<file path="src/rtl/fp_arb_pkg.sv">
// Shared types and constants for the fp unit arbiter.
// No logic: state encoding and the quiet-NaN result used on watchdog expiry.
// No handshake of its own.
package fp_arb_pkg;

    typedef enum logic [1:0] {
        ARB_IDLE  = 2'd0,
        ARB_ISSUE = 2'd1,
        ARB_WAIT  = 2'd2
    } arb_st_e;

    localparam logic [63:0] QNAN = 64'h7FF8_0000_0000_0000;

endpackage

</file>
<file path="src/rtl/fp_unit_arbiter_rr_pick.sv">
// Round-robin picker: first set request after ptr, wrapping modulo N_REQ.
// Latency: purely combinational.
// Backpressure: none; the caller decides when the grant is taken.
module rr_pick #(
    parameter int N_REQ = 4,
    localparam int PW = $clog2(N_REQ)
) (
    input  logic [N_REQ-1:0] req,
    input  logic [PW-1:0]    ptr,
    output logic [N_REQ-1:0] gnt_onehot,
    output logic [PW-1:0]    gnt_idx,
    output logic             any
);

    always_comb begin
        gnt_idx = '0;
        any     = 1'b0;
        // Walk the order backwards so the earliest candidate is the last written.
        for (int i = N_REQ; i >= 1; i--) begin
            int idx;
            idx = (int'(ptr) + i) % N_REQ;
            if (req[idx[PW-1:0]]) begin
                gnt_idx = idx[PW-1:0];
                any     = 1'b1;
            end
        end
        gnt_onehot = any ? (N_REQ'(1) << gnt_idx) : '0;
    end

endmodule

</file>
<file path="src/rtl/fp_unit_arbiter.sv">
// Round-robin sequencer sharing one fp unit among N_REQ requesters; optional watchdog under FP_ARB_WDOG_EN.
// Latency: grant one edge after req_valid&unit_ready; rsp_finish one edge after unit_finish.
// Backpressure: no grant while unit_ready is low or an operation is in flight; requests simply wait.
module fp_unit_arbiter
    import fp_arb_pkg::*;
#(
    parameter int DBL_WIDTH = 64,
    parameter int N_REQ     = 4,
    parameter int WDOG_CYC  = 1024,
    localparam int PW = $clog2(N_REQ)
) (
    input  logic                       clk,
    input  logic                       rst,
    input  logic [N_REQ-1:0]           req_valid,
    input  logic [N_REQ*DBL_WIDTH-1:0] req_a,
    input  logic [N_REQ*DBL_WIDTH-1:0] req_b,
    output logic [N_REQ-1:0]           req_ready,
    output logic [N_REQ-1:0]           rsp_finish,
    output logic [DBL_WIDTH-1:0]       rsp_result,
    output logic                       busy,
    output logic                       err_timeout,
    output logic                       unit_valid,
    input  logic                       unit_ready,
    input  logic                       unit_finish,
    output logic [DBL_WIDTH-1:0]       unit_a,
    output logic [DBL_WIDTH-1:0]       unit_b,
    input  logic [DBL_WIDTH-1:0]       unit_result
);

    arb_st_e              state_q, state_d;
    logic [PW-1:0]        ptr_q, ptr_d;
    logic [PW-1:0]        owner_q, owner_d;
    logic [DBL_WIDTH-1:0] unit_a_q, unit_a_d;
    logic [DBL_WIDTH-1:0] unit_b_q, unit_b_d;
    logic                 unit_valid_q, unit_valid_d;
    logic [N_REQ-1:0]     req_ready_q, req_ready_d;
    logic [N_REQ-1:0]     rsp_finish_q, rsp_finish_d;
    logic [DBL_WIDTH-1:0] rsp_result_q, rsp_result_d;

    logic [N_REQ-1:0]     pick_onehot;
    logic [PW-1:0]        pick_idx;
    logic                 pick_any;

`ifdef FP_ARB_WDOG_EN
    localparam int WW = $clog2(WDOG_CYC);
    logic [WW-1:0]        wdog_cnt_q, wdog_cnt_d;
    logic                 err_timeout_q, err_timeout_d;
`endif

    rr_pick #(.N_REQ(N_REQ)) u_pick (
        .req        (req_valid),
        .ptr        (ptr_q),
        .gnt_onehot (pick_onehot),
        .gnt_idx    (pick_idx),
        .any        (pick_any)
    );

    always_comb begin
        state_d      = state_q;
        ptr_d        = ptr_q;
        owner_d      = owner_q;
        unit_a_d     = unit_a_q;
        unit_b_d     = unit_b_q;
        unit_valid_d = 1'b0;
        req_ready_d  = '0;
        rsp_finish_d = '0;
        rsp_result_d = rsp_result_q;
`ifdef FP_ARB_WDOG_EN
        wdog_cnt_d    = wdog_cnt_q;
        err_timeout_d = 1'b0;
`endif
        case (state_q)
            ARB_IDLE: begin
                if (pick_any && unit_ready) begin
                    unit_a_d     = req_a[pick_idx*DBL_WIDTH +: DBL_WIDTH];
                    unit_b_d     = req_b[pick_idx*DBL_WIDTH +: DBL_WIDTH];
                    owner_d      = pick_idx;
                    req_ready_d  = pick_onehot;
                    unit_valid_d = 1'b1;
                    state_d      = ARB_ISSUE;
                end
            end
            ARB_ISSUE: begin
                state_d = ARB_WAIT;
`ifdef FP_ARB_WDOG_EN
                wdog_cnt_d = '0;
`endif
            end
            ARB_WAIT: begin
                // A real finish beats a watchdog expiry landing on the same cycle.
                if (unit_finish) begin
                    rsp_result_d = unit_result;
                    rsp_finish_d = N_REQ'(1) << owner_q;
                    ptr_d        = owner_q;
                    state_d      = ARB_IDLE;
                end
`ifdef FP_ARB_WDOG_EN
                else if (wdog_cnt_q == WW'(WDOG_CYC - 1)) begin
                    rsp_result_d  = DBL_WIDTH'(QNAN);
                    rsp_finish_d  = N_REQ'(1) << owner_q;
                    err_timeout_d = 1'b1;
                    ptr_d         = owner_q;
                    state_d       = ARB_IDLE;
                end else begin
                    wdog_cnt_d = wdog_cnt_q + 1'b1;
                end
`endif
            end
            default: state_d = ARB_IDLE;
        endcase
    end

    always_ff @(posedge clk or posedge rst) begin
        if (rst) begin
            state_q      <= ARB_IDLE;
            ptr_q        <= PW'(N_REQ - 1);
            owner_q      <= '0;
            unit_a_q     <= '0;
            unit_b_q     <= '0;
            unit_valid_q <= 1'b0;
            req_ready_q  <= '0;
            rsp_finish_q <= '0;
            rsp_result_q <= '0;
        end else begin
            state_q      <= state_d;
            ptr_q        <= ptr_d;
            owner_q      <= owner_d;
            unit_a_q     <= unit_a_d;
            unit_b_q     <= unit_b_d;
            unit_valid_q <= unit_valid_d;
            req_ready_q  <= req_ready_d;
            rsp_finish_q <= rsp_finish_d;
            rsp_result_q <= rsp_result_d;
        end
    end

`ifdef FP_ARB_WDOG_EN
    always_ff @(posedge clk or posedge rst) begin
        if (rst) begin
            wdog_cnt_q    <= '0;
            err_timeout_q <= 1'b0;
        end else begin
            wdog_cnt_q    <= wdog_cnt_d;
            err_timeout_q <= err_timeout_d;
        end
    end
    assign err_timeout = err_timeout_q;
`else
    assign err_timeout = 1'b0;
`endif

    assign req_ready  = req_ready_q;
    assign rsp_finish = rsp_finish_q;
    assign rsp_result = rsp_result_q;
    assign busy       = (state_q != ARB_IDLE);
    assign unit_valid = unit_valid_q;
    assign unit_a     = unit_a_q;
    assign unit_b     = unit_b_q;

endmodule

</file>
<file path="config.mk">
export PLATFORM = ihp-sg13g2
export DESIGN_NAME = fp_unit_arbiter
export DESIGN_NICKNAME = d
export VERILOG_FILES = /design/src/rtl/fp_arb_pkg.sv /design/src/rtl/fp_unit_arbiter_rr_pick.sv /design/src/rtl/fp_unit_arbiter.sv
export SDC_FILE = /design/constraint.sdc
export NUM_CORES = 1
export LEC_CHECK = 0
export ABC_AREA = 0
export BUFFER_PORTS_ARGS = -buffer_cell sg13g2_buf_2
export CORE_AREA = 18 18 253 256
export DETAILED_ROUTE_END_ITERATION = 8
export DIE_AREA = 0 0 271 274
export PLACE_DENSITY = 0.84
export SKIP_CTS_REPAIR_TIMING = 1
export SYNTH_ARGS = -nofsm -noshare
export SYNTH_HDL_FRONTEND = slang
export SYNTH_SLANG_ARGS = --single-unit
</file>
<file path="constraint.sdc">
create_clock -name clk -period 8.3 [get_ports clk]
set_input_delay 0.83 -clock clk [delete_from_list [all_inputs] [get_ports clk]]
set_output_delay 0.83 -clock clk [all_outputs]
set_load 0.02 [all_outputs]
</file>
==> results of run 1 <==
==> per-layer routing <==
metal	global-route usage	vias to the layer above	routed length, µm
Metal4	0.01011	20	7142
Metal2	0.4015	8887	47590
Metal3	0.2615	1108	44440
Metal5	0	-	148
Metal1	-	8534	-
==> through the flow <==
step	cell area [µm²]	setup slack, ps	std cells	util	hold WS [ps]
after detailed placement	33800	5276	2608	0.6144	269.2
after global routing	35190	5346	2642	0.6397	300.4
final	35190	5428	2642	0.6397	276.2
after floorplan	27800	3755	1718	-	249.7
after global placement	33800	5364	2608	0.6144	264.1
after CTS	35190	5575	2642	0.6397	275.9
==> logic make-up (layout without fill, tap and decap cells) <==
group / after synthesis / in the layout / synth area share
flip-flops: 207 / 207 / 0.3648
other: 1 / 1 / 0.0002611
AO/OA/AOI/OAI: 661 / 661 / 0.2921
buffers and inverters: 362 / 1286 / 0.1535
multiplexers: 66 / 66 / 0.04308
AND/OR/NAND/NOR: 421 / 421 / 0.1462
==> power by group through the flow <==
stage / sequential (mW) / clock [mW] / combinational (mW)
final: 2.19 / 0.839 / 2.19
after global routing: 2.22 / 0.867 / 2.34
after detailed placement: 2.18 / 0 / 2.14
after CTS: 2.18 / 0.831 / 2.15
after global placement: 2.17 / 0 / 2.07
after floorplan: 2.42 / 0 / 1.35
==> final cells by class <==
type / count / area (µm²) / area share
Sequential cell: 207 / 10140 / 0.2882
Tie cell: 1 / 7.258 / 0.0002062
Inverter: 139 / 760.2 / 0.02160
Clock buffer: 33 / 1388 / 0.03945
Clock inverter: 1 / 5.443 / 0.0001547
Timing Repair Buffer: 1113 / 9502 / 0.2700
Multi-Input combinational cell: 1148 / 13380 / 0.3804
==> state kept, by name, summed over array words and instances, names as in the netlist <==
register,flops
rsp_result,64
ptr_q,2
unit_a,64
req_ready,4
unit_b,64
unit_valid,1
rsp_finish,4
state_q,2
owner_q,2
==> synthesized netlist by cell type <==
| cell | n | share of area |
|---|---|---|
| sg13g2_nand3b_1 | 2 | 0.00091 |
| sg13g2_nand2_1 | 7 | 0.0018 |
| sg13g2_nand3_1 | 2 | 0.00065 |
| sg13g2_and2_1 | 132 | 0.043 |
| sg13g2_nor2_1 | 2 | 0.00052 |
| sg13g2_buf_2 | 84 | 0.027 |
| sg13g2_mux2_1 | 66 | 0.043 |
| sg13g2_o21ai_1 | 8 | 0.0026 |
| sg13g2_a21oi_1 | 132 | 0.043 |
| sg13g2_nand2b_2 | 2 | 0.0010 |
| sg13g2_or2_1 | 2 | 0.00065 |
| sg13g2_a221oi_1 | 258 | 0.13 |
| sg13g2_a21o_1 | 132 | 0.060 |
| sg13g2_nor3_1 | 6 | 0.0020 |
| sg13g2_a21oi_2 | 1 | 0.00052 |
| sg13g2_buf_16 | 15 | 0.024 |
| sg13g2_dfrbpq_1 | 207 | 0.36 |
| sg13g2_buf_4 | 48 | 0.025 |
| sg13g2_a21o_2 | 1 | 0.00052 |
| sg13g2_nor2b_2 | 1 | 0.00046 |
| sg13g2_a22oi_1 | 129 | 0.050 |
| sg13g2_nor2b_1 | 3 | 0.00098 |
| sg13g2_tielo | 1 | 0.00026 |
| sg13g2_buf_1 | 26 | 0.0068 |
| sg13g2_inv_2 | 2 | 0.00052 |
| sg13g2_nand4_1 | 128 | 0.050 |
| sg13g2_nand2b_1 | 131 | 0.043 |
| sg13g2_buf_8 | 50 | 0.042 |
| sg13g2_nor2_2 | 3 | 0.0012 |
| sg13g2_inv_1 | 137 | 0.027 |
==> how the worst max path moves through the flow <==
stage	from	to	slack [ps]	cells past startpoint
floorplan	rst	owner_q[0]	3750	1
global placement	req_valid[0]	unit_b[49]	5360	13
detailed placement	req_valid[0]	unit_a[21]	5280	13
CTS	req_valid[0]	unit_a[21]	5580	13
global route	req_valid[0]	unit_a[21]	5350	13
finish	req_valid[0]	unit_a[21]	5430	13
==> qor.yml, run 1 <==
die:
  core.rowCount: 62
  initial_standard_cell_utilization_of_the_core: 0.5054
  design.core.area_um2: 55010
  design.portCount: 787
  die-area_um2: 74250
  die_width_um: 271
  tap-cell-count: 0
  fp.dieH_um: 274
power_and_ir_drop:
  fin_total_pwr_mw: 5.219
  total_leakage_power_nw: 1491
  total_switching_power_mw: 1.825
  clkPwrFrac: 0.161
  seq_power_share: 0.419
  share_comb_of_total_power: 0.420
  switching_share: 0.3496
  cellInternalPower_mw: 3.392
  ir_drop_v: 0.003881
  pwr_density_cell_nw_per_um2: 148.3
route:
  final_antenna_net_count: 0
  drt_pass1_iterations: 7
  detail_route.wirelength_um: 99320
  drt_iter0_markers: 1980
  viasPerCell: 7.021
  vias: 18550
  wl_per_cell_um: 37.59
  residual_drc: 0
final_layout:
  finish.net_count: 3225
  highest_count_cells_in_the_layout_ignoring_fill_and_taps: "785 x sg13g2_buf_2, 328 x sg13g2_buf_1, 258 x sg13g2_a221oi_1"
  layout.cells.most_common: "sg13g2_buf_2"
  layout-drive-gt1-share: 0.3134
  antennaDiodeCount: 0
  areaGrowthSynthToFinish_pct: 26.58
  filler_cell_count: 2803
timing:
  slew_headroom: 0.7768
  slew_viol_final: 0
  tns_ps: 0
  finalSetupViolations: 0
  rsz0062_at_grt: "false"
  fin_crit_sh: 0.3460
  achievable-frequency_mhz: 348.2
  hold_viol_final: 0
  pin_slew_with_the_least_headroom_to_its_limit_ps: 559.6
  drv_fanout: 0
  timing.final.crit_period_ps: 2872
  clock-skew-final_ps: 11.62
global_routing:
  first_global_vias: 17860
  pin_count_of_the_biggest_net_entering_global_routing: 9
  number_of_antenna_violations_at_the_first_check_in_global_routing: 0
  grt_first_pass_wirelength_um: 141500
  grt_total_ovfl: 0
  grt_use_total: 0.1649
place:
  post-dp-hpwl_um: 84010
  placement.io_buffers: 785
  gp_routability_congestion: 0.6804
setup_path:
  timing.critical_path.from_type: "input port"
  reg2reg_from: "state_q[1]"
  crit_path_max_fanout: 8
  worstPathCellList: "buf_2, nor2_1, a21o_1, buf_1, buf_1, buf_1, buf_1, buf_1, buf_1, buf_1, buf_1, a221oi_1, a22oi_1"
  slowest_delay_ps: 240
  timing.critical_path.slowest_stage_cell: "sg13g2_buf_1"
  setup.reg_to_reg.worst_slack_ps: 5800
  crit_buf_inv: 9
  timing.critical_path.to_type: "register"
  worst-r2r-cell-count: 13
  timing.critical_path.mode_cell: "sg13g2_buf_1"
  path_class: "input port to register"
  critical_path.top_delay_family: "buffers and inverters"
  r2r_end: "unit_a[21]"
  data_arrival_time_at_the_worst_slack_endpoint_ps: 3050
  crit_required_ps: 8480
synthesis:
  ys.warnings.count: 1
  syn_nets: 2302
  post_synth_inst_count: 1718
  post_synth_instance_area_um2: 27800
  synth-seq-cells: 207
  seq_area_frac_synth: 0.3648
  synth_cell_types: 30
  avgSynthCellArea_um2: 16.18
worst_hold_path:
  worst_hold_endpoint: "rsp_finish[0]"
  timing.hold.worst_path_depth: 1
  hold_path.startpoint: "owner_q[0]"
  min_path_type: "register to register"
clocking:
  worstSkewPairLatency_ps: 310
  cts_tree: "done"
  cts_sinks: 207
  maximum_level_of_the_cts_h_tree: 2
  cts-root-to-sink-buffers: 3
  cts_buffers: 31
  ctsRootBufferMaster: "sg13g2_buf_8"
  worst_setup_hold_path_clk_slew_ps: 30
outcome:
  outcome: "finished, final reports clean"
flow_run:
  cap_viol_max_count: 0
(Power assumes the default switching activity.)
==> run 2, diff against run 1 <==
- CORE_AREA: 18 18 253 256 -> unset
- CORE_MARGIN: unset -> 18
- CORE_UTILIZATION: unset -> 50
- DIE_AREA: 0 0 271 274 -> unset
- PLACE_DENSITY: 0.84 -> 0.83
- clock period: 8.3 -> 2.74 ns (I/O delays scaled with it)
==> run 2 against run 1 <==
Sequential power rose to 3.0 times the previous value. Register-to-register slack lost 5000 ps. Sequential cell count stayed put. Utilization increased by 0.36 points. Highest routed layer unchanged. Count of clock-buffer cells in the layout unchanged. Setup slack got worse by 4700 ps. Critical path type is now register to register.
==> qor.yml, run 2 (synthesis gave the netlist of run 1 again) <==
power_and_ir_drop:
  total_leakage_power_nw: 1488
  clkPwrFrac: 0.161
  switching_share: 0.3518
  share_comb_of_total_power: 0.425
  ir_drop_v: 0.006084
  total_switching_power_mw: 5.626
  pwr_density_cell_nw_per_um2: 451.1
  seq_power_share: 0.414
  cellInternalPower_mw: 10.37
timing:
  slew_viol_final: 0
  fin_crit_sh: 0.7199
  slew_headroom: 0.7782
  clock-skew-final_ps: 12.76
  hold_viol_final: 0
  achievable-frequency_mhz: 507.0
  tns_ps: 0
  rsz0062_at_grt: "false"
  pin_slew_with_the_least_headroom_to_its_limit_ps: 556.2
  timing.final.crit_period_ps: 1973
  finalSetupViolations: 0
  drv_fanout: 0
setup_path:
  crit_path_max_fanout: 8
  crit_buf_inv: 5
  timing.critical_path.slowest_stage_cell: "sg13g2_buf_1"
  slowest_delay_ps: 240
  timing.critical_path.to_type: "register"
  crit_required_ps: 2940
  data_arrival_time_at_the_worst_slack_endpoint_ps: 2170
  timing.critical_path.mode_cell: "sg13g2_buf_1"
  path_class: "register to register"
  timing.critical_path.from_type: "register"
  setup.reg_to_reg.worst_slack_ps: 770
  worstPathCellList: "nand2b_2, buf_1, buf_1, buf_1, buf_1, buf_1, a21oi_1, a221oi_1, a21o_1, a22oi_1"
  critical_path.top_delay_family: "buffers and inverters"
clocking:
  cts_tree: "done"
  worst_setup_hold_path_clk_slew_ps: 30
  cts_sinks: 207
  worstSkewPairLatency_ps: 320
  maximum_level_of_the_cts_h_tree: 2
  cts_buffers: 31
  cts-root-to-sink-buffers: 3
  ctsRootBufferMaster: "sg13g2_buf_8"
global_routing:
  pin_count_of_the_biggest_net_entering_global_routing: 9
  first_global_vias: 17860
  grt_use_total: 0.1701
  number_of_antenna_violations_at_the_first_check_in_global_routing: 0
  grt_first_pass_wirelength_um: 142600
  grt_total_ovfl: 0
route:
  final_antenna_net_count: 0
  drt_iter0_markers: 2015
  residual_drc: 0
  wl_per_cell_um: 38.25
  detail_route.wirelength_um: 101700
  drt_pass1_iterations: 7
  viasPerCell: 7.052
  vias: 18750
final_layout:
  antennaDiodeCount: 0
  postLayoutCoreUtil: 0.6433
  finish.net_count: 3242
  layout.cells.most_common: "sg13g2_buf_2"
  highest_count_cells_in_the_layout_ignoring_fill_and_taps: "804 x sg13g2_buf_2, 316 x sg13g2_buf_1, 258 x sg13g2_a221oi_1"
  layout-drive-gt1-share: 0.3227
  finalNonFillerCells: 2659
  areaGrowthSynthToFinish_pct: 27.54
place:
  placement.io_buffers: 785
  total_instance_count_after_detailed_placement: 2625
  post-dp-hpwl_um: 85440
  gp_routability_congestion: 0.6822
die:
  core.rowCount: 62
  die-area_um2: 73870
  design.core.area_um2: 55120
  initial_standard_cell_utilization_of_the_core: 0.5043
  fp.dieH_um: 271.8
  design.portCount: 787
  tap-cell-count: 0
  die_width_um: 271.8
outcome:
  outcome: "finished, final reports clean"
worst_hold_path:
  min_path_type: "input port to register"
flow_run:
  cap_viol_max_count: 0
[run 2: cell count changes in the layout (fill, tap and decap cells not counted), sizes merged]
cell  previous run  this run
buf           1146      1163
[run 2: cell type report]
type	instances	area [µm²]
clock buffer	33	1388
clock inverter	1	5.443
fill	2799	19660
inverter	139	762.0
multi-input combinational	1148	13380
sequential	207	10140
tie	1	7.258
timing repair buffer	1130	9769
[run 2: worst paths after layout]
kind | end | cells after the start | start
hold / removal | rsp_result[52] | 2 | unit_result[52]
setup / recovery | unit_b[62] | 10 | ptr_q[1]
min in group asynchronous | unit_a[1] | 3 | rst
max in group asynchronous | unit_a[27] | 6 | rst
setup reg to reg | unit_b[62] | 10 | ptr_q[1]
hold reg to reg | rsp_finish[0] | 1 | owner_q[0]
[run 2: layer usage]
metal / part of all wire / wire, µm / vias to the layer above / global-route usage
Metal1: - / - / 8586 / -
Metal2: 0.47 / 47960 / 9011 / 0.4094
Metal3: 0.45 / 45970 / 1138 / 0.2741
Metal4: 0.075 / 7657 / 17 / 0.01094
Metal5: 0.0011 / 116 / - / 0
[run 2: power by group through the flow]
stage | clock network [mW] | registers [mW] | logic, mW
CTS | 2.54 | 6.60 | 6.70
floorplan | 0 | 7.30 | 4.10
global placement | 0 | 6.57 | 6.47
detailed placement | 0 | 6.61 | 6.66
finish | 2.57 | 6.62 | 6.80
global route | 2.66 | 6.71 | 7.26
[run 2: metrics by stage]
stage / hold WS, ps / setup slack (ps) / cell area (µm²) / total power [mW]
floorplan: 249.7 / 478.3 / 27800 / 11.40
global placement: 263.5 / 769.9 / 34060 / 13.04
detailed placement: 270.1 / 700.6 / 34060 / 13.27
CTS: 118.1 / 795.8 / 35460 / 15.85
global route: 114.0 / 624.5 / 35460 / 16.64
finish: 143.3 / 767.5 / 35460 / 15.99
==> run 3, diff against run 2 <==
- clock period: 2.74 -> 1.89 ns (I/O delays scaled with it)
==> run 3 against run 2 <==
Power increased by 48%. Sequential power rose by 46%. Routed wire length grew 3.8%. Critical path type unchanged. Largest cell class unchanged.
==> qor.yml, run 3 (synthesis gave the netlist of run 1 again) <==
setup_path:
  slowest_delay_ps: 230
  setup.worst_path.start: "ptr_q[1]"
  path_class: "register to register"
  worstPathCellList: "buf_1, nand2b_2, a21o_1, buf_4, buf_1, buf_1, a221oi_1, a21o_1, a22oi_1"
  timing.critical_path.from_type: "register"
  crit_path_max_fanout: 8
  timing.critical_path.mode_cell: "sg13g2_buf_1"
  critical_path.top_delay_family: "buffers and inverters"
  reg2reg_from: "ptr_q[1]"
  timing.critical_path.slowest_stage_cell: "sg13g2_dfrbpq_1"
  crit_required_ps: 2070
  timing.critical_path.to_type: "register"
  data_arrival_time_at_the_worst_slack_endpoint_ps: 1910
  crit_buf_inv: 4
outcome:
  outcome: "finished, final reports clean"
clocking:
  worst_setup_hold_path_clk_slew_ps: 30
  worstSkewPairLatency_ps: 320
  cts_sinks: 207
  maximum_level_of_the_cts_h_tree: 2
  cts_tree: "done"
  cts_buffers: 31
  ctsRootBufferMaster: "sg13g2_buf_8"
  cts-root-to-sink-buffers: 3
die:
  design.portCount: 787
  tap-cell-count: 0
  die_width_um: 271.8
  core.rowCount: 62
  design.core.area_um2: 55120
  fp.dieH_um: 271.8
  die-area_um2: 73870
  initial_standard_cell_utilization_of_the_core: 0.5043
timing:
  whs_ps: 69.91
  achievable-frequency_mhz: 579.0
  clock-skew-final_ps: 15.06
  pin_slew_with_the_least_headroom_to_its_limit_ps: 466.8
  rsz0062_at_grt: "false"
  finalSetupViolations: 0
  slew_viol_final: 0
  timing.final.crit_period_ps: 1727
  drv_fanout: 0
  tns_ps: 0
  hold_viol_final: 0
  fin_crit_sh: 0.9137
  slew_headroom: 0.8138
worst_hold_path:
  hold_path.startpoint: "unit_result[39]"
  min_path_type: "input port to register"
final_layout:
  areaGrowthSynthToFinish_pct: 30.06
  finish.net_count: 3293
  ff_latch_area_um2: 10140
  filler_cell_count: 2707
  layout-drive-gt1-share: 0.3387
  layout.cells.most_common: "sg13g2_buf_2"
  finalNonFillerCells: 2710
  antennaDiodeCount: 0
  final_area_um2: 36160
  area_taken_by_multi_input_logic_gates_um2: 13380
  postLayoutCoreUtil: 0.6560
  highest_count_cells_in_the_layout_ignoring_fill_and_taps: "844 x sg13g2_buf_2, 307 x sg13g2_buf_1, 258 x sg13g2_a221oi_1"
route:
  wl_per_cell_um: 38.94
  wl_metal2_um: 49490
  vias: 19230
  drt_iter0_markers: 1972
  viasPerCell: 7.094
  residual_drc: 0
  final_antenna_net_count: 0
  detail_route.wirelength_um: 105500
  drt_pass1_iterations: 6
  metal4WireLength_um: 9090
  route.metal3.wl_um: 46740
power_and_ir_drop:
  cellInternalPower_mw: 15.31
  seq_power_share: 0.408
  total_switching_power_mw: 8.330
  total_leakage_power_nw: 1465
  ir_drop_v: 0.01246
  share_comb_of_total_power: 0.435
  clkPwrFrac: 0.157
  switching_share: 0.3523
  pwr_density_cell_nw_per_um2: 653.9
global_routing:
  grt_first_pass_wirelength_um: 147600
  first_global_vias: 18290
  grt_total_ovfl: 0
  pin_count_of_the_biggest_net_entering_global_routing: 9
  number_of_antenna_violations_at_the_first_check_in_global_routing: 0
  grt_use_total: 0.1763
place:
  gp_routability_congestion: 0.6800
  post-dp-hpwl_um: 88530
  placement.io_buffers: 785
  total_instance_count_after_detailed_placement: 2676
  placed_instance_area_um2: 34760
flow_run:
  cap_viol_max_count: 0
run 3: changes by cell type in the layout (fill, tap and decap cells not counted), sizes merged:
cell	change
buf	+51
run 3: final timing paths:
kind                       slack, ps             end  cells past startpoint
min in group asynchronous        310      unit_b[14]                      3
max in group asynchronous       1010       unit_a[9]                      5
min reg2reg                      280   rsp_finish[0]                      1
max reg2reg                      160       unit_a[6]                      9
max                              160       unit_a[6]                      9
min                               70  rsp_result[39]                      2
run 3: area by class of cell:
type	count	share of cell area
clock inverter	1	0.0001505
clock buffer	33	0.03839
timing repair buffer	1181	0.2894
multi-input combinational	1148	0.3702
inverter	139	0.02118
sequential	207	0.2805
tie	1	0.0002007
run 3: routing by layer:
metal,part of all wire,GRT usage,up-vias
Metal1,-,-,8682
Metal2,0.47,0.4271,9179
Metal3,0.44,0.2787,1343
Metal4,0.086,0.01490,22
Metal5,0.0021,0.0005631,-
run 3: through the flow:
| stage | setup slack, ps | power (mW) |
|---|---|---|
| 6_report | 163.0 | 23.64 |
| 5_1_grt | 98.14 | 24.55 |
| 4_1_cts | 218.8 | 23.40 |
| 3_5_place_dp | 221.8 | 19.67 |
| 3_3_place_gp | 279.8 | 19.29 |
| 2_1_floorplan | 584.4 | 16.50 |
run 3: power by group through the flow:
stage / sequential (mW) / clock [mW] / combinational, mW
after floorplan: 10.6 / 0 / 5.95
after global placement: 9.56 / 0 / 9.72
after detailed placement: 9.62 / 0 / 10.0
after CTS: 9.62 / 3.67 / 10.1
after global routing: 9.77 / 3.83 / 10.9
final: 9.66 / 3.70 / 10.3
